$ cat config.mk
export PLATFORM = asap7
export DESIGN_NAME = ifu_fetch_flat
export DESIGN_NICKNAME = d
export VERILOG_FILES = /design/src/rtl/ifu_fetch_if.sv /design/src/rtl/ifu_fetch.sv /design/src/flat_wrapper.sv
export SDC_FILE = /design/constraint.sdc
export NUM_CORES = 1
export LEC_CHECK = 0
export BUFFER_PORTS_ARGS = -buffer_cell BUFx2_ASAP7_75t_R
export CAP_MARGIN = 40
export CORE_ASPECT_RATIO = 0.6
export CORE_MARGIN = 1
export CORE_UTILIZATION = 30
export CORNER = BC
export CTS_CLUSTER_SIZE = 28
export DETAILED_ROUTE_END_ITERATION = 10
export GPL_TIMING_DRIVEN = 0
export PLACE_DENSITY = 0.47
export SYNTH_ARGS = -nofsm -noshare
export SYNTH_HDL_FRONTEND = slang
export SYNTH_SLANG_ARGS = --single-unit
$ cat constraint.sdc
# times in ps, capacitances in fF
create_clock -name clk -period 460 [get_ports clk]
set_input_delay 23 -clock clk [delete_from_list [all_inputs] [get_ports clk]]
set_output_delay 23 -clock clk [all_outputs]
set_load 2 [all_outputs]
$ cat src/rtl/ifu_fetch_if.sv
// ---------------------------------------------------------------------------
// ifu_fetch_if
// Instruction-memory bus between the fetch unit (master) and instruction
// memory (slave).
//
// Signals:
//   imem_req    master->slave  one-cycle fetch request
//   imem_addr   master->slave  fetch address, meaningful while imem_req=1
//   imem_rvalid slave->master  fetch data valid
//   imem_rdata  slave->master  fetched instruction word
//
// Handshake: imem_req is a one-cycle pulse with no ready/stall. Each request
// is answered by exactly one imem_rvalid pulse carrying imem_rdata, no
// earlier than the cycle after the request. The master accepts a response
// only while it is waiting for one; any other imem_rvalid is dropped.
// ---------------------------------------------------------------------------
interface ifu_fetch_if;
  logic        imem_req;
  logic [31:0] imem_addr;
  logic        imem_rvalid;
  logic [31:0] imem_rdata;

  modport master (
    output imem_req,
    output imem_addr,
    input  imem_rvalid,
    input  imem_rdata
  );

  modport slave (
    input  imem_req,
    input  imem_addr,
    output imem_rvalid,
    output imem_rdata
  );
endinterface

$ cat src/rtl/ifu_fetch.sv
// ---------------------------------------------------------------------------
// ifu_fetch
// Instruction fetch unit for the 32-bit RISC-V core. Holds the PC, fetches
// one word at a time from instruction memory, presents it to decode/execute
// and computes the next PC from the decoder and execute-stage results.
//
// Ports:
//   clk, rstn          clock (rising edge), asynchronous active-low reset
//   imem               instruction-memory bus (master side)
//   instruct           registered instruction word to the decoder
//   instr_valid        instruct/pc_o valid
//   instr_ready        decode/execute retires the current instruction
//   pc_o               PC of instruct
//   jump_o             jal/jalr from the decoder
//   mrs1andpc_ctr2     1 = jalr (register target)
//   branch_o           00 none, 01 beq, 10 bne, 11 compare branch
//   imm                sign-extended immediate offset
//   jalr_target        rs1+imm from the ALU
//   alu_zero           ALU result is zero
//   cmp_true           ALU compare condition met
//   misalign_err       sticky: a computed target had bits[1:0] != 0
//   bus_err            sticky: fetch response timed out
//   instret            retired instruction count (wraps)
//   fsm_state          current FSM state (debug)
//
// Issue handshake: instruct/pc_o are held stable while instr_valid=1 and
// instr_ready=0; the instruction retires on the rising edge where both are 1.
// ---------------------------------------------------------------------------
module ifu_fetch #(
  parameter logic [31:0] RESET_PC = 32'h0000_0000,
  parameter int unsigned TIMEOUT  = 16
) (
  input  logic               clk,
  input  logic               rstn,
  ifu_fetch_if.master        imem,
  output logic [31:0]        instruct,
  output logic               instr_valid,
  input  logic               instr_ready,
  output logic [31:0]        pc_o,
  input  logic               jump_o,
  input  logic               mrs1andpc_ctr2,
  input  logic [1:0]         branch_o,
  input  logic [31:0]        imm,
  input  logic [31:0]        jalr_target,
  input  logic               alu_zero,
  input  logic               cmp_true,
  output logic               misalign_err,
  output logic               bus_err,
  output logic [31:0]        instret,
  output logic [2:0]         fsm_state
);

  localparam logic [2:0] S_IDLE  = 3'd0;
  localparam logic [2:0] S_REQ   = 3'd1;
  localparam logic [2:0] S_WAIT  = 3'd2;
  localparam logic [2:0] S_ISSUE = 3'd3;
  localparam logic [2:0] S_ERR   = 3'd4;

  localparam int unsigned    CNT_W    = $clog2(TIMEOUT + 1);
  localparam logic [CNT_W-1:0] CNT_LAST = CNT_W'(TIMEOUT);

  localparam logic [31:0] NOP = 32'h0000_0013;

  logic [2:0]       state_q;
  logic [31:0]      pc_q;
  logic [CNT_W-1:0] wait_cnt_q;
  logic [CNT_W-1:0] wait_cnt_inc;

  logic [31:0] next_pc;
  logic [31:0] pc_plus4;
  logic [31:0] pc_plus_imm;
  logic        branch_taken;

  // Next-PC selection; only consumed in the ISSUE cycle that retires.
  always_comb begin
    pc_plus4     = pc_q + 32'd4;
    pc_plus_imm  = pc_q + imm;
    branch_taken = ((branch_o == 2'b01) &&  alu_zero) ||
                   ((branch_o == 2'b10) && !alu_zero) ||
                   ((branch_o == 2'b11) &&  cmp_true);
    if (jump_o && mrs1andpc_ctr2) begin
      // jalr clears only bit 0; a set bit 1 is left for the misalign check.
      next_pc = jalr_target & ~32'h1;
    end else if (jump_o || branch_taken) begin
      next_pc = pc_plus_imm;
    end else begin
      next_pc = pc_plus4;
    end
  end

  assign wait_cnt_inc = wait_cnt_q + CNT_W'(1);

  always_ff @(posedge clk or negedge rstn) begin
    if (!rstn) begin
      state_q      <= S_IDLE;
      pc_q         <= RESET_PC;
      instruct     <= NOP;
      instr_valid  <= 1'b0;
      misalign_err <= 1'b0;
      bus_err      <= 1'b0;
      instret      <= 32'd0;
      wait_cnt_q   <= '0;
    end else begin
      case (state_q)
        S_IDLE: begin
          state_q <= S_REQ;
        end
        S_REQ: begin
          wait_cnt_q <= '0;
          state_q    <= S_WAIT;
        end
        S_WAIT: begin
          if (imem.imem_rvalid) begin
            instruct    <= imem.imem_rdata;
            instr_valid <= 1'b1;
            wait_cnt_q  <= '0;
            state_q     <= S_ISSUE;
          end else begin
            wait_cnt_q <= wait_cnt_inc;
            if (wait_cnt_inc == CNT_LAST) begin
              bus_err <= 1'b1;
              state_q <= S_ERR;
            end
          end
        end
        S_ISSUE: begin
          if (instr_ready) begin
            pc_q        <= next_pc;
            instr_valid <= 1'b0;
            instret     <= instret + 32'd1;
            if (next_pc[1:0] != 2'b00) begin
              misalign_err <= 1'b1;
              state_q      <= S_ERR;
            end else begin
              state_q <= S_REQ;
            end
          end
        end
        S_ERR: begin
          // Terminal until reset.
          state_q <= S_ERR;
        end
        default: begin
          state_q <= S_IDLE;
        end
      endcase
    end
  end

  assign imem.imem_req  = (state_q == S_REQ);
  assign imem.imem_addr = pc_q;
  assign pc_o           = pc_q;
  assign fsm_state      = state_q;

endmodule

$ cat src/flat_wrapper.sv
// flat-port wrapper written by rule: the top's interface ports become plain ports
module ifu_fetch_flat 
#(
  parameter logic [31:0] RESET_PC = 32'h0000_0000,
  parameter int unsigned TIMEOUT  = 16
)
  (clk, rstn, instruct, instr_valid, instr_ready, pc_o, jump_o, mrs1andpc_ctr2, branch_o, imm, jalr_target, alu_zero, cmp_true, misalign_err, bus_err, instret, fsm_state, imem_imem_req, imem_imem_addr, imem_imem_rvalid, imem_imem_rdata);
  ifu_fetch_if imem_i ();
  input  logic clk;
  input  logic rstn;
  output logic [31:0] instruct;
  output logic instr_valid;
  input  logic instr_ready;
  output logic [31:0] pc_o;
  input  logic jump_o;
  input  logic mrs1andpc_ctr2;
  input  logic [1:0] branch_o;
  input  logic [31:0] imm;
  input  logic [31:0] jalr_target;
  input  logic alu_zero;
  input  logic cmp_true;
  output logic misalign_err;
  output logic bus_err;
  output logic [31:0] instret;
  output logic [2:0] fsm_state;
  output wire logic [$bits(imem_i.imem_req)-1:0] imem_imem_req;
  output wire logic [$bits(imem_i.imem_addr)-1:0] imem_imem_addr;
  input wire logic [$bits(imem_i.imem_rvalid)-1:0] imem_imem_rvalid;
  input wire logic [$bits(imem_i.imem_rdata)-1:0] imem_imem_rdata;
  assign imem_imem_req = imem_i.imem_req;
  assign imem_imem_addr = imem_i.imem_addr;
  assign imem_i.imem_rvalid = imem_imem_rvalid;
  assign imem_i.imem_rdata = imem_imem_rdata;
  ifu_fetch #(.RESET_PC(RESET_PC), .TIMEOUT(TIMEOUT)) u_core (.clk(clk), .rstn(rstn), .imem(imem_i), .instruct(instruct), .instr_valid(instr_valid), .instr_ready(instr_ready), .pc_o(pc_o), .jump_o(jump_o), .mrs1andpc_ctr2(mrs1andpc_ctr2), .branch_o(branch_o), .imm(imm), .jalr_target(jalr_target), .alu_zero(alu_zero), .cmp_true(cmp_true), .misalign_err(misalign_err), .bus_err(bus_err), .instret(instret), .fsm_state(fsm_state));
endmodule
$ cat asap7_excerpts/config.mk
# Excerpt of asap7/config.mk
# A value set with ?= is a default, which the design's own settings replace.
export DONT_USE_CELLS          = *x1p*_ASAP7* *xp*_ASAP7*
export DONT_USE_CELLS          += SDF* ICG*
export IO_PLACER_H             ?= M4
export IO_PLACER_V             ?= M5
export MIN_ROUTING_LAYER       ?= M2
export MIN_CLK_ROUTING_LAYER   ?= M4
export MAX_ROUTING_LAYER       ?= M7
$ cat asap7_excerpts/tech.lef
# Excerpt of asap7/lef/asap7_tech_1x_201209.lef
LAYER M2
  TYPE ROUTING ;
  DIRECTION HORIZONTAL ;
  WIDTH 0.018 ;
  PITCH 0.045 0.036 ;
END M2
LAYER M3
  TYPE ROUTING ;
  DIRECTION VERTICAL ;
  PITCH 0.036 ;
  WIDTH 0.018 ;
END M3
LAYER M4
  TYPE ROUTING ;
  DIRECTION HORIZONTAL ;
  PITCH 0.048 ;
  WIDTH 0.024 ;
END M4
LAYER M5
  TYPE ROUTING ;
  DIRECTION VERTICAL ;
  PITCH 0.048 ;
  WIDTH 0.024 ;
END M5
LAYER M6
  TYPE ROUTING ;
  DIRECTION HORIZONTAL ;
  PITCH 0.064 ;
  WIDTH 0.032 ;
END M6
LAYER M7
  TYPE ROUTING ;
  DIRECTION VERTICAL ;
  PITCH 0.064 ;
  WIDTH 0.032 ;
  TYPE ROUTING ;
  DIRECTION VERTICAL ;
END M7
# Excerpt of asap7/lef/asap7sc7p5t_28_R_1x_220121a.lef
SITE asap7sc7p5t
  CLASS CORE ;
  SIZE 0.054 BY 0.270 ;
END asap7sc7p5t
$ cat asap7_excerpts/setRC.tcl
# Excerpt of asap7/setRC.tcl
# kohm/um and fF/um, for estimates until the routed wires are extracted.
set_layer_rc -layer M2 -resistance 4.62311E-02 -capacitance 1.84542E-01
set_layer_rc -layer M3 -resistance 3.63251E-02 -capacitance 1.53955E-01
set_layer_rc -layer M4 -resistance 2.03083E-02 -capacitance 1.89434E-01
set_layer_rc -layer M5 -resistance 1.93005E-02 -capacitance 1.71593E-01
set_layer_rc -layer M6 -resistance 1.18619E-02 -capacitance 1.76146E-01
set_layer_rc -layer M7 -resistance 1.25311E-02 -capacitance 1.47030E-01
set_wire_rc -signal -resistance 3.23151E-02 -capacitance 1.73323E-01
set_wire_rc -clock -resistance 5.13971E-02 -capacitance 1.44549E-01
$ cat asap7_excerpts/cells.lib
/* Parts of the Liberty data used for synthesis and timing (excerpt, values as in the source). It
   holds, for a selection of cell families, the type with the most total area after synthesis of run
   1. It also covers part of the worst setup path after layout of run 1. Delay tables are given for
   some arcs of that path. Units and nominal conditions, the same in each file, are given once.
   Everything else is left out. */
/* asap7/lib/NLDM/asap7sc7p5t_AO_RVT_FF_nldm_211120.lib.gz */
library (asap7sc7p5t_AO_RVT_FF_nldm_211120) {
  delay_model : table_lookup;
  capacitive_load_unit (1,ff);
  leakage_power_unit : "1pW";
  time_unit : "1ps";
  voltage_unit : "1V";
  input_threshold_pct_fall : 50;
  input_threshold_pct_rise : 50;
  nom_temperature : 0;
  nom_voltage : 0.77;
  output_threshold_pct_fall : 50;
  output_threshold_pct_rise : 50;
  slew_lower_threshold_pct_fall : 10;
  slew_lower_threshold_pct_rise : 10;
  slew_upper_threshold_pct_fall : 90;
  slew_upper_threshold_pct_rise : 90;
  operating_conditions (PVT_0P77V_0C) {
    process : 1;
    temperature : 0;
    voltage : 0.77;
  }
  cell (AO21x1_ASAP7_75t_R) {
    area : 0.08748;
    leakage_power () {
      value : 82.0151;
    }
    pin (Y) {
      direction : output;
      function : "(A1 * A2) + (B)";
      max_capacitance : 46.08;
    }
    pin (A1) {
      direction : input;
      capacitance : 0.620008;
    }
    pin (A2) {
      direction : input;
      capacitance : 0.634173;
    }
    pin (B) {
      direction : input;
      capacitance : 0.634463;
    }
  }
}
/* asap7/lib/NLDM/asap7sc7p5t_INVBUF_RVT_FF_nldm_220122.lib.gz */
library (asap7sc7p5t_INVBUF_RVT_FF_nldm_211120) {
  lu_table_template (delay_template_7x7_x1) {
    variable_1 : input_net_transition;
    variable_2 : total_output_net_capacitance;
  }
  cell (BUFx6f_ASAP7_75t_R) {
    area : 0.1458;
    pin (Y) {
      direction : output;
      function : "A";
      max_capacitance : 184.32;
      timing () {
        related_pin : "A";
        timing_sense : positive_unate;
        timing_type : combinational;
        cell_rise (delay_template_7x7_x1) {
          index_1 ("5, 10, 20, 40, 80, 160, 320");
          index_2 ("2.88, 5.76, 11.52, 23.04, 46.08, 92.16, 184.32");
          values ( \
            "11.1796, 12.8783, 15.8158, 21.211, 31.6714, 52.4367, 93.878", \
            "12.7552, 14.4453, 17.3573, 22.7503, 33.1754, 54.0266, 95.4381", \
            "15.2904, 17.0001, 19.9247, 25.3504, 35.7968, 56.5456, 97.9057", \
            "18.7636, 20.5212, 23.5191, 28.9429, 39.4394, 60.216, 101.649", \
            "23.2679, 25.1298, 28.2278, 33.6601, 44.03, 64.9119, 106.453", \
            "28.7549, 30.8306, 34.1025, 39.6278, 50.11, 70.8639, 112.367", \
            "34.8474, 37.2272, 40.9109, 46.8083, 57.3144, 77.7961, 119.399" \
          );
        }
      }
    }
    pin (A) {
      direction : input;
      capacitance : 1.33316;
    }
  }
  cell (INVx1_ASAP7_75t_R) {
    area : 0.04374;
    leakage_power () {
      value : 32.6162;
    }
    pin (Y) {
      direction : output;
      function : "!A";
      max_capacitance : 46.08;
    }
    pin (A) {
      direction : input;
      capacitance : 0.683716;
    }
  }
  cell (INVx5_ASAP7_75t_R) {
    area : 0.10206;
    pin (Y) {
      direction : output;
      function : "!A";
      max_capacitance : 184.32;
      timing () {
        related_pin : "A";
        timing_sense : negative_unate;
        timing_type : combinational;
        cell_fall (delay_template_7x7_x1) {
          index_1 ("5, 10, 20, 40, 80, 160, 320");
          index_2 ("2.88, 5.76, 11.52, 23.04, 46.08, 92.16, 184.32");
          values ( \
            "4.2963, 5.71274, 8.4638, 13.9009, 24.7266, 46.3062, 89.5788", \
            "5.29277, 7.09776, 9.98421, 15.3838, 26.2442, 47.8153, 91.0923", \
            "6.59726, 9.01964, 12.7441, 18.609, 29.4191, 51.0346, 94.1429", \
            "8.20061, 11.4463, 16.4159, 24.1455, 35.9509, 57.5018, 100.536", \
            "10.0308, 14.3484, 21.0467, 31.2758, 46.7958, 70.3923, 113.808", \
            "11.8806, 17.6703, 26.6137, 40.3296, 61.1463, 92.1672, 139.782", \
            "12.97, 20.6171, 32.727, 51.0755, 79, 120.344, 182.372" \
          );
        }
      }
    }
    pin (A) {
      direction : input;
      capacitance : 3.22842;
    }
  }
}
/* asap7/lib/NLDM/asap7sc7p5t_SIMPLE_RVT_FF_nldm_211120.lib.gz */
library (asap7sc7p5t_SIMPLE_RVT_FF_nldm_250407) {
  lu_table_template (delay_template_7x7) {
    variable_1 : input_net_transition;
    variable_2 : total_output_net_capacitance;
  }
  cell (AND2x2_ASAP7_75t_R) {
    area : 0.08748;
    cell_leakage_power : 91.3895;
    leakage_power () {
      value : 91.3895;
    }
    pin (Y) {
      direction : output;
      function : "(A * B)";
      max_capacitance : 92.16;
    }
    pin (A) {
      direction : input;
      capacitance : 0.565527;
    }
    pin (B) {
      direction : input;
      capacitance : 0.577011;
    }
  }
  cell (OR4x1_ASAP7_75t_R) {
    area : 0.10206;
    pin (Y) {
      direction : output;
      function : "(A) + (B) + (C) + (D)";
      max_capacitance : 46.08;
      timing () {
        related_pin : "C";
        timing_sense : positive_unate;
        timing_type : combinational;
        cell_fall (delay_template_7x7) {
          index_1 ("5, 10, 20, 40, 80, 160, 320");
          index_2 ("0.72, 1.44, 2.88, 5.76, 11.52, 23.04, 46.08");
          values ( \
            "25.011, 27.8934, 32.5978, 40.5182, 54.6336, 81.568, 134.871", \
            "25.9044, 28.7735, 33.4832, 41.4054, 55.5268, 82.4623, 135.765", \
            "27.6714, 30.5369, 35.2469, 43.1719, 57.2928, 84.2386, 137.544", \
            "30.6466, 33.6204, 38.3894, 46.3987, 60.5524, 87.5018, 140.802", \
            "35.292, 38.3431, 43.2666, 51.441, 65.8672, 92.9728, 146.29", \
            "43.4682, 46.7068, 51.8352, 60.2463, 74.8031, 102.075, 155.58", \
            "58.0273, 61.5575, 67.1063, 75.9418, 90.8791, 118.162, 171.656" \
          );
        }
      }
    }
    pin (A) {
      direction : input;
      capacitance : 0.65693;
    }
    pin (B) {
      direction : input;
      capacitance : 0.613645;
    }
    pin (C) {
      direction : input;
      capacitance : 0.612334;
    }
    pin (D) {
      direction : input;
      capacitance : 0.630443;
    }
  }
  cell (XNOR2x2_ASAP7_75t_R) {
    area : 0.16038;
    cell_leakage_power : 154.365;
    leakage_power () {
      value : 154.365;
    }
    pin (Y) {
      direction : output;
      function : "(A * B) + (!A * !B)";
      max_capacitance : 92.16;
    }
    pin (A) {
      direction : input;
      capacitance : 1.08224;
    }
    pin (B) {
      direction : input;
      capacitance : 1.01434;
    }
  }
}
/* asap7/lib/NLDM/asap7sc7p5t_SEQ_RVT_FF_nldm_220123.lib */
library (asap7sc7p5t_SEQ_RVT_FF_nldm_220123) {
  cell (DFFASRHQNx1_ASAP7_75t_R) {
    area : 0.37908;
    leakage_power () {
      value : 190.671;
    }
    pin (QN) {
      direction : output;
      function : "IQN";
      max_capacitance : 46.08;
    }
    pin (CLK) {
      direction : input;
      capacitance : 0.503152;
    }
    pin (D) {
      direction : input;
      capacitance : 0.623429;
    }
    pin (RESETN) {
      direction : input;
      capacitance : 0.802909;
    }
    pin (SETN) {
      direction : input;
      capacitance : 1.16446;
    }
    ff (IQN,IQNN) {
      clear : "!SETN";
      clocked_on : "CLK";
      next_state : "!D";
      preset : "!RESETN";
    }
  }
}
The excerpt's cells in the synthesized netlist of run 1:

Instances and area
* DFFASRHQNx1: count 107, area 40.562 sq um
* XNOR2x2: count 76, area 12.189 sq um
* AO21x1: count 114, area 9.973 sq um
* AND2x2: count 63, area 5.511 sq um
* INVx1: count 122, area 5.336 sq um
* OR4x1: count 13, area 1.327 sq um
* BUFx6f: count 2, area 0.292 sq um
* INVx5: count 1, area 0.102 sq um
* types not in the excerpt (30): count 456, area 46.831 sq um
* total: count 954, area 122.122 sq um

Worst setup path after layout of run 1, arc by arc:

Extracted parasitics: loads include the wires, and delays are computed at the effective capacitance, not at the whole load.

* kind: register to register
* launch clock arrival: 45.9 ps

Arc by arc
* DFFASRHQNx1: arc CLK->QN, edges rise->rise, input wire delay 0.0 ps, input transition 17.8 ps, fanout 1, load capacitance 1.35 fF, cell delay 43.6 ps
* BUFx6f: arc A->Y, edges rise->rise, input wire delay 0.0 ps, input transition 17.6 ps, fanout 8, load capacitance 9.41 fF, cell delay 17.6 ps
* INVx5: arc A->Y, edges rise->fall, input wire delay 1.7 ps, input transition 14.8 ps, fanout 4, load capacitance 3.13 fF, cell delay 6.0 ps
* OR4x1: arc C->Y, edges fall->fall, input wire delay 0.2 ps, input transition 7.1 ps, fanout 6, load capacitance 7.01 fF, cell delay 43.3 ps
* OR3x1: arc C->Y, edges fall->fall, input wire delay 1.2 ps, input transition 43.2 ps, fanout 4, load capacitance 3.09 fF, cell delay 32.7 ps
* OR3x1: arc C->Y, edges fall->fall, input wire delay 0.3 ps, input transition 21.2 ps, fanout 1, load capacitance 0.86 fF, cell delay 23.0 ps
* OR5x1: arc E->Y, edges fall->fall, input wire delay 0.1 ps, input transition 9.5 ps, fanout 2, load capacitance 1.78 fF, cell delay 36.6 ps
* OR5x1: arc E->Y, edges fall->fall, input wire delay 0.1 ps, input transition 17.6 ps, fanout 3, load capacitance 3.12 fF, cell delay 42.3 ps
* OR4x1: arc D->Y, edges fall->fall, input wire delay 0.3 ps, input transition 24.8 ps, fanout 1, load capacitance 1.39 fF, cell delay 31.0 ps
* BUFx6f: arc A->Y, edges fall->fall, input wire delay 0.1 ps, input transition 13.9 ps, fanout 7, load capacitance 7.04 fF, cell delay 16.4 ps
* OR2x6: arc B->Y, edges fall->fall, input wire delay 1.3 ps, input transition 10.7 ps, fanout 5, load capacitance 4.24 fF, cell delay 20.5 ps
* OR5x1: arc E->Y, edges fall->fall, input wire delay 0.2 ps, input transition 9.7 ps, fanout 1, load capacitance 1.75 fF, cell delay 36.5 ps
* XNOR2x1: arc B->Y, edges fall->rise, input wire delay 0.1 ps, input transition 17.3 ps, fanout 1, load capacitance 0.74 fF, cell delay 10.1 ps

* data arrival time: 411.2 ps
* required time: 492.9 ps
* setup slack: 81.7 ps

==> results of run 1 <==
==> cells in the mapped netlist, types with 21 or more instances <==
| master | number | area (um2) |
|---|---|---|
| INVx1 | 122 | 5.34 |
| AND3x1 | 27 | 2.36 |
| OA211x2 | 31 | 3.62 |
| BUFx2 | 73 | 5.32 |
| OR2x2 | 26 | 2.27 |
| OAI21x1 | 25 | 2.92 |
| NAND2x1 | 26 | 2.27 |
| AND2x2 | 63 | 5.51 |
| AO21x1 | 114 | 9.97 |
| XNOR2x2 | 76 | 12.2 |
| OR3x1 | 43 | 3.76 |
| NOR2x1 | 44 | 3.85 |
| DFFASRHQNx1 | 107 | 40.6 |
| AO32x1 | 21 | 2.45 |
| OA21x2 | 31 | 3.16 |
==> stage by stage <==
stage | cell area (um2) | setup slack, ps
final | 157 | 81.7
after global routing | 157 | 74.1
after CTS | 157 | 80.3
after detailed placement | 149 | 83.3
after global placement | 148 | 83.4
after floorplan | 127 | 108
==> metal layers <==
metal  GRT usage  vias up
M3         0.153      673
M2         0.250     5952
M5        0.0301        4
M1             -     3983
M4        0.0309      204
M7             0        -
M6             0        0
==> cells by family after synthesis <==
group / Yosys count / synth area share
buf+inv: 200 / 0.0917
flops: 107 / 0.332
other cells: 1 / 0.000358
compound gates: 276 / 0.242
xor+xnor: 92 / 0.121
simple gates: 261 / 0.193
fa+ha+maj: 17 / 0.0189
==> sequential cells by signal (all words and copies together) (netlist names) <==
name	count
u_core.wait_cnt_q	5
u_core.imem.imem_addr	32
u_core.fsm_state	3
u_core.instruct	32
u_core.bus_err	1
u_core.instret	32
u_core.instr_valid	1
u_core.misalign_err	1
==> worst max path at each step <==
stage	start	endpoint	slack, ps	depth (start not counted)
floorplan	u_core.fsm_state[2]	u_core.instret[31]	108	12
detailed placement	u_core.fsm_state[2]	u_core.instret[31]	83	12
global route	u_core.fsm_state[2]	u_core.instret[31]	74	12
global placement	u_core.fsm_state[2]	u_core.instret[31]	83	12
CTS	u_core.fsm_state[2]	u_core.instret[31]	80	12
finish	u_core.fsm_state[2]	u_core.instret[31]	82	12
==> critical path, cell delays in order, from the launching register on <==
cell and delay, ps:
DFFASRHQNx1 44, BUFx6f 18, INVx5 6, OR4x1 43, OR3x1 33, OR3x1 23, OR5x1 37, OR5x1 42
OR4x1 31, BUFx6f 16, OR2x6 21, OR5x1 37, XNOR2x1 10
==> power by group <==
part	internal [mW]	switching, mW	leakage (nW)	total, mW
Combinational	0.894	0.799	73.0	1.69
Sequential	0.509	0.124	12.4	0.633
Clock	0.105	0.155	2.12	0.260
Total	1.51	1.08	87.5	2.59
==> cell usage in the layout (no fill, tap or decap), types with 27 or more instances in the layout <==
cell type    instances
OR3x1               43
NOR2x1              44
AO21x1             114
BUFx2              383
AND3x1              27
AND2x2              63
INVx1              122
XNOR2x2             76
OA211x2             31
TIEHIx1            107
DFFASRHQNx1        107
OA21x2              31
==> final cells by class <==
type,instances,area share
Buffer,76,0.0363
Clock buffer,9,0.0100
Clock inverter,7,0.00909
Inverter,124,0.0350
Multi-Input combinational cell,646,0.447
Sequential cell,107,0.258
Tap cell,143,0.0265
Tie cell,107,0.0298
Timing Repair Buffer,313,0.148
==> what timing repair did <==
action                                 4_1_cts  5_1_grt
hold buffers                                75        0
setup endpoints to repair                    0        0
endpoints found under the hold margin       79        0
==> reports/results.txt, run 1 <==
Max-cap violations: 0
Share of layout cells above drive strength 1: 0.482
Area of the mapped netlist: 122 um2
Final hold vios: 0
Setup bufs post-CTS: 0
Die W: 28.0 um
DP Cell Count: 1,441
FFs w/ async S/R, synth: 1.00
Required @ worst endpoint: 493 ps
Clock period minus worst slack: 378 ps
Via density: 7.06
Routed wire length: 3.92 mm
Die Y: 17.6 um
CP startpoint kind: flip-flop
CTS tree: done
Flops & latches, synth: 107
Hold Path Stages: 4
Drt wl/cell: 2.56 um
Global route overflow: 0
WHS: 3.46 ps
Pwr Density: 16,400 nW/um2
CTS H-Tree Depth: 3
Critical Path AT: 411 ps
# rows: 57
Via count: 10.8k
Multi-input gate area: 70.3 um2
Maximum vdd drop: 3750 uV
Largest net degree at the start of global routing: 37
Final Cycle Share: 0.822
Average size of a mapped cell: 0.128 um2
Final setup viols: 0
Slew Limit Fails: 0
Starting Density: 0.306
Core area: 400 um2
Storage cell area: 40.6 um2
Leak: 87.5 nW
Clk root buf: BUFx8
Reg-to-reg critical path startpoint: u_core.fsm_state[2]
Fmax: 2.64 GHz
Top FF cell, synth: DFFASRHQNx1
Wire length on M2: 1.83 mm
Maximum clock insertion buffer count: 2
Slew of the pin with the lowest slew margin: 86.9 ps
Final-stage net count: 1,491
Register area share after synthesis: 0.332
Detailed Routing Iterations Pass 1: 4
Setup_tns: 0 ps
Clock Latency Late Sink: 47 ps
Tot Pwr: 2.59 mW
Status: complete, no violations
Vias in the first global route: 9,772
First-pass GRT wire length: 5.66 mm
Rel. slew slack: 0.729
Layout Utilization: 0.393
YS warnings: 1
DRC viols: 0
Library cells used by synthesis: 38
CTS Buf Count: 9
Worst Hold End: u_core.imem.imem_addr[22]
Mapped Cells: 954
Syn-to-layout area delta: 28.8%
Number of port buffers: 236
CP endpoint kind: flip-flop
Final Skew: 3.98 ps
Total GRT Usage: 0.0941
Clock Sink Count: 107
Routability congestion estimate from global placement: 0.581
Hold Startpoint: jalr_target[22]
HPWL Detailed: 3.13 mm
Clock slew at reported path FFs: 18 ps
M3 routed WL: 1.55 mm
Crit path kind: flip-flop to flip-flop
Antenna Nets Post-Route: 0
1st-iter DRT viols: 297
Hold WC Path Type: primary input to flip-flop
Die ar.: 494 um2
Reg2reg end: u_core.instret[31]
RSZ-0062 raised after global routing: no
Routed wl M4: 327 um
I/O pin cnt: 241
Non-filler cells, final: 1,532
Cts repair resizes: 0
Crit Path Max Fanout: 8
Antenna cells: 0
Reg2Reg Depth: 12
Filler Cell Count: 2,199
Worst reg2reg setup slack: 82 ps
Note: power is estimated with default switching activity, not from simulation.
==> inputs of run 2 (changes only) <==
--- a/config.mk
+++ b/config.mk
@@ -5,6 +5,7 @@
 export SDC_FILE = /design/constraint.sdc
 export NUM_CORES = 1
 export LEC_CHECK = 0
+export ABC_AREA = 1
 export BUFFER_PORTS_ARGS = -buffer_cell BUFx2_ASAP7_75t_R
 export CAP_MARGIN = 40
 export CORE_ASPECT_RATIO = 0.6
@@ -14,7 +15,7 @@
 export CTS_CLUSTER_SIZE = 28
 export DETAILED_ROUTE_END_ITERATION = 10
 export GPL_TIMING_DRIVEN = 0
-export PLACE_DENSITY = 0.47
+export PLACE_DENSITY = 0.48
 export SYNTH_ARGS = -nofsm -noshare
 export SYNTH_HDL_FRONTEND = slang
 export SYNTH_SLANG_ARGS = --single-unit
==> constraint.sdc (replaced) <==
# times in ps, capacitances in fF
create_clock -name clk -period 330 [get_ports clk]
set_input_delay 16.5 -clock clk [delete_from_list [all_inputs] [get_ports clk]]
set_output_delay 16.5 -clock clk [all_outputs]
set_load 2 [all_outputs]
==> run 2 against run 1 <==
Sequential share of layout area decreased by 4.5 points. Global-route usage is 0.079 points lower. Design area grew 21%. Clock skew increased by 0.17 ps. Combinational power up 77%. Worst setup slack lost 23 ps. Critical path depth grew 1. Total power increased by 60%. Sequential power increased by 24%. Clock power increased by 40%. Utilization shrank 1.1 points. Critical path type unchanged.
==> reports/results.txt, run 2 <==
Via density: 6.64
Crit-path slowest cell: DFFASRHQNx1
Core area: 499 um2
Via count: 12.7k
Average size of a mapped cell: 0.119 um2
FFs w/ async S/R, synth: 1.00
Cts repair resizes: 0
Layout Utilization: 0.382
Setup bufs post-CTS: 0
Number of port buffers: 239
HPWL Detailed: 3.88 mm
Antenna cells: 0
Register area share after synthesis: 0.269
Setup_tns: 0 ps
# rows: 64
Non-filler cells, final: 1,920
DRC viols: 0
Hold WC Path Type: primary input to flip-flop
Max-cap violations: 0
Status: complete, no violations
Final setup viols: 0
Syn-to-layout area delta: 26.4%
CP Cell Sequence: INVx2 > NAND2x1 > INVx1 > FAx1 > NOR2x1 > AOI21x1 > NOR2x2 > INVx2 > AOI21x1 > AND2x2 > OAI21x1 > AOI21x1 > OAI21x1
Top FF cell, synth: DFFASRHQNx1
I/O pin cnt: 241
Dpl ws: 60.1 ps
Most frequent cell on the critical path: AOI21x1
Crit path kind: flip-flop to flip-flop
Pwr Density: 21,700 nW/um2
CP endpoint kind: flip-flop
Clk root buf: BUFx8
Post-DP Area: 178 um2
Most common cell after layout, fill and taps aside: BUFx2
Antenna Nets Post-Route: 0
Synth top area share: 0.269
Routability congestion estimate from global placement: 0.630
Crit Path Max Fanout: 5
Routed wire length: 4.66 mm
1st-iter DRT viols: 238
CTS Buf Count: 9
WHS: 3.59 ps
Die W: 31.0 um
Most instantiated cells after synthesis: INVx1, NAND2x1, NOR2x1
Largest net degree at the start of global routing: 54
Final Cycle Share: 0.823
Required @ worst endpoint: 363 ps
Drt wl/cell: 2.43 um
Clock period minus worst slack: 272 ps
Critical Path AT: 304 ps
Slew Limit Fails: 0
CP max stage delay: 43 ps
Share of layout cells above drive strength 1: 0.374
Die ar.: 600 um2
Crit path max-delay family: simple AND/OR/NAND/NOR gates
Count leader, synth: INVx1
Final Skew: 4.15 ps
Leak: 105 nW
Area of the mapped netlist: 151 um2
Clock Latency Late Sink: 48 ps
Rel. slew slack: 0.668
CP startpoint kind: flip-flop
Slew of the pin with the lowest slew margin: 106 ps
Filler Cell Count: 2,714
Final WS setup: 58.4 ps
Clock slew at reported path FFs: 17 ps
CTS tree: done
CP Buf/Inv Count: 3
YS warnings: 1
RSZ-0062 raised after global routing: no
Die Y: 19.4 um
Maximum vdd drop: 4770 uV
Final hold vios: 0
Tot Pwr: 4.14 mW
Fmax: 3.68 GHz
Library cells used by synthesis: 39
Final Cell Area: 191 um2
Total GRT Usage: 0.0933
CTS H-Tree Depth: 3
Synth top area cells: DFFASRHQNx1, OAI21x1, AOI21x1
Maximum clock insertion buffer count: 2
Synth area leader: DFFASRHQNx1
DP Cell Count: 1,778
Detailed Routing Iterations Pass 1: 4
Starting Density: 0.302
Clock Sink Count: 107
Vias in the first global route: 11.4k
Mapped Cells: 1,270
Final-stage net count: 1,861
First-pass GRT wire length: 6.70 mm
Most frequent cells in the layout: BUFx2, INVx1, NAND2x1
Global route overflow: 0
Flops & latches, synth: 107
==> run 2: cell families (layout without fill, tap and decap cells) <==
group	after synthesis	in the layout	share of synthesized area
flip-flops	107	107	0.269
adder cells (fa/ha/maj)	1	1	0.00135
XOR/XNOR	87	87	0.0927
buffers and inverters	291	674	0.110
AND/OR/NAND/NOR	432	432	0.269
AO/OA/AOI/OAI	351	351	0.258
other	1	107	0.000290
==> run 2: cell type report <==
class,count,area [um2],share of cell area
multi-input combinational,871,93.9,0.492
sequential,107,40.6,0.213
timing repair buffer,367,27.3,0.143
inverter,212,9.67,0.0507
buffer,79,6.87,0.0360
tap,161,4.69,0.0246
tie,107,4.68,0.0245
clock inverter,7,1.63,0.00856
clock buffer,9,1.57,0.00825
==> run 2: worst register-to-register path, stage by stage (launching register included) <==
cell and delay (ps):
DFFASRHQNx1 43, INVx2 12, NAND2x1 14, INVx1 13, FAx1 34, NOR2x1 24
AOI21x1 26, NOR2x2 15, INVx2 8, AOI21x1 15, AND2x2 23, OAI21x1 10
AOI21x1 12, OAI21x1 10
==> run 2: final timing paths <==
kind	start	endpoint	slack, ps	cells past startpoint
setup / recovery	u_core.imem.imem_addr[0]	u_core.imem.imem_addr[20]	58	13
hold / removal	imem_imem_rdata[15]	u_core.instruct[15]	4	4
setup reg to reg	u_core.imem.imem_addr[0]	u_core.imem.imem_addr[20]	58	13
hold reg to reg	u_core.instret[22]	u_core.instret[22]	39	1
max in group asynchronous	rstn	u_core.instret[24]	245	6
min in group asynchronous	rstn	u_core.instruct[3]	13	5
==> run 2: report_power, final <==
group | leakage, nW | internal, mW | total [mW] | switching (mW)
combinational | 90.7 | 1.23 | 2.99 | 1.76
sequential | 12.1 | 0.673 | 0.782 | 0.109
clock | 2.12 | 0.147 | 0.364 | 0.217
==> run 2: metal layers <==
metal | global-route usage | vias to the layer above | wire (um)
M4 | 0.0312 | 211 | 396
M6 | 0 | 0 | 0
M2 | 0.253 | 6958 | 2230
M3 | 0.150 | 708 | 1800
M5 | 0.0261 | 4 | 231
M7 | 0 | - | 0
M1 | - | 4862 | -
==> run 2: what timing repair did <==
action,CTS,global route
hold endpoints to repair,88,0
hold buffers,126,0
endpoints found under the setup margin,0,0
==> inputs of run 3 (changes only) <==
--- a/config.mk
+++ b/config.mk
@@ -15,7 +15,7 @@
 export CTS_CLUSTER_SIZE = 28
 export DETAILED_ROUTE_END_ITERATION = 10
 export GPL_TIMING_DRIVEN = 0
-export PLACE_DENSITY = 0.48
+export PLACE_DENSITY = 0.46
 export SYNTH_ARGS = -nofsm -noshare
 export SYNTH_HDL_FRONTEND = slang
 export SYNTH_SLANG_ARGS = --single-unit
==> constraint.sdc (replaced) <==
# times in ps, capacitances in fF
create_clock -name clk -period 277 [get_ports clk]
set_input_delay 13.85 -clock clk [delete_from_list [all_inputs] [get_ports clk]]
set_output_delay 13.85 -clock clk [all_outputs]
set_load 2 [all_outputs]
==> run 3 against run 2 <==
Combinational power is 20% higher. Worst setup slack worse by 50 ps. Utilization is 0.19 points higher. Critical path type unchanged. Worst hold slack better by 0.56 ps.
==> reports/results.txt, run 3 (synthesis results as in run 2) <==
Antenna Nets Post-Route: 0
Antenna cells: 0
Number of port buffers: 239
CTS Buf Count: 9
Pint: 2.45 mW
# rows: 64
Final Cycle Share: 0.970
Wire length on M2: 2.32 mm
Layout Utilization: 0.384
Routability congestion estimate from global placement: 0.608
Final hold vios: 0
Worst reg2reg setup slack: 8 ps
Drt wl/cell: 2.46 um
Routed wire length: 4.76 mm
Max-cap violations: 0
DRC viols: 0
Filler Cell Count: 2,775
CP max stage delay: 43 ps
Core area: 499 um2
Setup_tns: 0 ps
Hold Path Stages: 5
Most frequent cells in the layout: BUFx2, INVx1, NAND2x1
Storage cell area: 40.6 um2
CP endpoint kind: flip-flop
Final WS setup: 8.44 ps
First-pass GRT wire length: 6.88 mm
Vias in the first global route: 11.6k
1st-iter DRT viols: 237
Clock share of power: 0.087
Clock Sink Count: 107
Dpl ws: 1.61 ps
Final setup viols: 0
Crit path kind: flip-flop to flip-flop
Multi-input gate area: 93.9 um2
Top layer used by detailed routing: M5
Pwr Density: 25,800 nW/um2
Status: complete, no violations
Die ar.: 600 um2
Die Y: 19.4 um
Hold WC Path Type: primary input to flip-flop
Reg2Reg Depth: 11
Final Skew: 3.89 ps
Routed wl M4: 386 um
Maximum vdd drop: 6310 uV
Clock period minus worst slack: 269 ps
Sw Ratio: 0.504
DP Cell Count: 1,778
Die W: 31.0 um
Crit Path Max Fanout: 5
Syn-to-layout area delta: 27.0%
Rel. slew slack: 0.642
CP startpoint kind: flip-flop
Clock Latency Late Sink: 48 ps
CTS H-Tree Depth: 3
Most common cell after layout, fill and taps aside: BUFx2
CTS tree: done
Maximum clock insertion buffer count: 2
Slew Limit Fails: 0
HPWL Detailed: 3.96 mm
Crit-path slowest cell: DFFASRHQNx1
Via count: 13.0k
Largest net degree at the start of global routing: 54
Comb power frac: 0.725
NetSw: 2.50 mW
RSZ-0062 raised after global routing: no
Critical Path AT: 303 ps
Non-filler cells, final: 1,933
Global route overflow: 0
Required @ worst endpoint: 311 ps
Total GRT Usage: 0.0958
Final Cell Area: 192 um2
Leak: 106 nW
Fmax: 3.72 GHz
Final-stage net count: 1,874
M3 routed WL: 1.80 mm
Detailed Routing Iterations Pass 1: 4
Post-DP Area: 178 um2
Slew of the pin with the lowest slew margin: 115 ps
I/O pin cnt: 241
CP Cell Sequence: INVx2 > NAND2x1 > INVx1 > FAx1 > NOR2x1 > AOI21x1 > OAI21x1 > AO21x1 > XOR2x2 > AOI21x1 > OAI21x1
Clk root buf: BUFx8
Share of layout cells above drive strength 1: 0.379
Clock slew at reported path FFs: 18 ps
Starting Density: 0.302
Via density: 6.70
Reg power frac: 0.188
==> run 3: layer usage <==
layer  vias up  GRT usage
M1        4887          -
M2        7128      0.263
M3         716      0.149
M4         225     0.0343
M5           0     0.0279
M6           0          0
M7           -          0
==> run 3: cell type report <==
cell class / count / area share
flip-flops and latches: 107 / 0.212
clock buffers: 10 / 0.00859
well taps: 161 / 0.0245
plain buffers: 79 / 0.0359
inverters: 212 / 0.0504
repair buffers: 380 / 0.147
multi-input cells: 871 / 0.490
clock inverters: 6 / 0.00783
tie cells: 107 / 0.0244
==> run 3: worst max-delay path: cells and delay by family (launching register included) <==
family          cells  cell delay, ps
flops               1              43
compound gates      5              93
buf+inv             2              26
xor+xnor            1              28
simple gates        2              36
fa+ha+maj           1              27
==> run 3: power by group through the flow <==
stage          combinational (mW)  clock, mW  sequential, mW
2_1_floorplan                2.80          0           0.933
3_3_place_gp                 3.52          0           0.950
3_5_place_dp                 3.53          0           0.949
4_1_cts                      3.60      0.444           0.934
5_1_grt                      3.76      0.460           0.944
6_report                     3.59      0.431           0.933
==> run 3: metrics by stage <==
stage,total power [mW],hold WS [ps]
3_5_place_dp,4.48,17.4
2_1_floorplan,3.74,-11.9
4_1_cts,4.98,0.504
6_report,4.95,4.14
5_1_grt,5.16,1.62
3_3_place_gp,4.47,30.6
==> run 3: path summary, 6_finish.rpt <==
kind,start,endpoint
hold reg to reg,u_core.instret[22],u_core.instret[22]
hold / removal,jalr_target[22],u_core.imem.imem_addr[22]
min in group asynchronous,rstn,u_core.instruct[2]
setup / recovery,u_core.imem.imem_addr[0],u_core.imem.imem_addr[16]
max in group asynchronous,rstn,u_core.instret[7]
setup reg to reg,u_core.imem.imem_addr[0],u_core.imem.imem_addr[16]
==> run 3: timing repair <==
item | CTS | global route
setup endpoints to repair | 1 | 1
endpoints found under the hold margin | 89 | 0
resized for setup | 0 | 1
hold buffers | 137 | 0
pin swaps | 1 | 0
setup buffers | 2 | 0
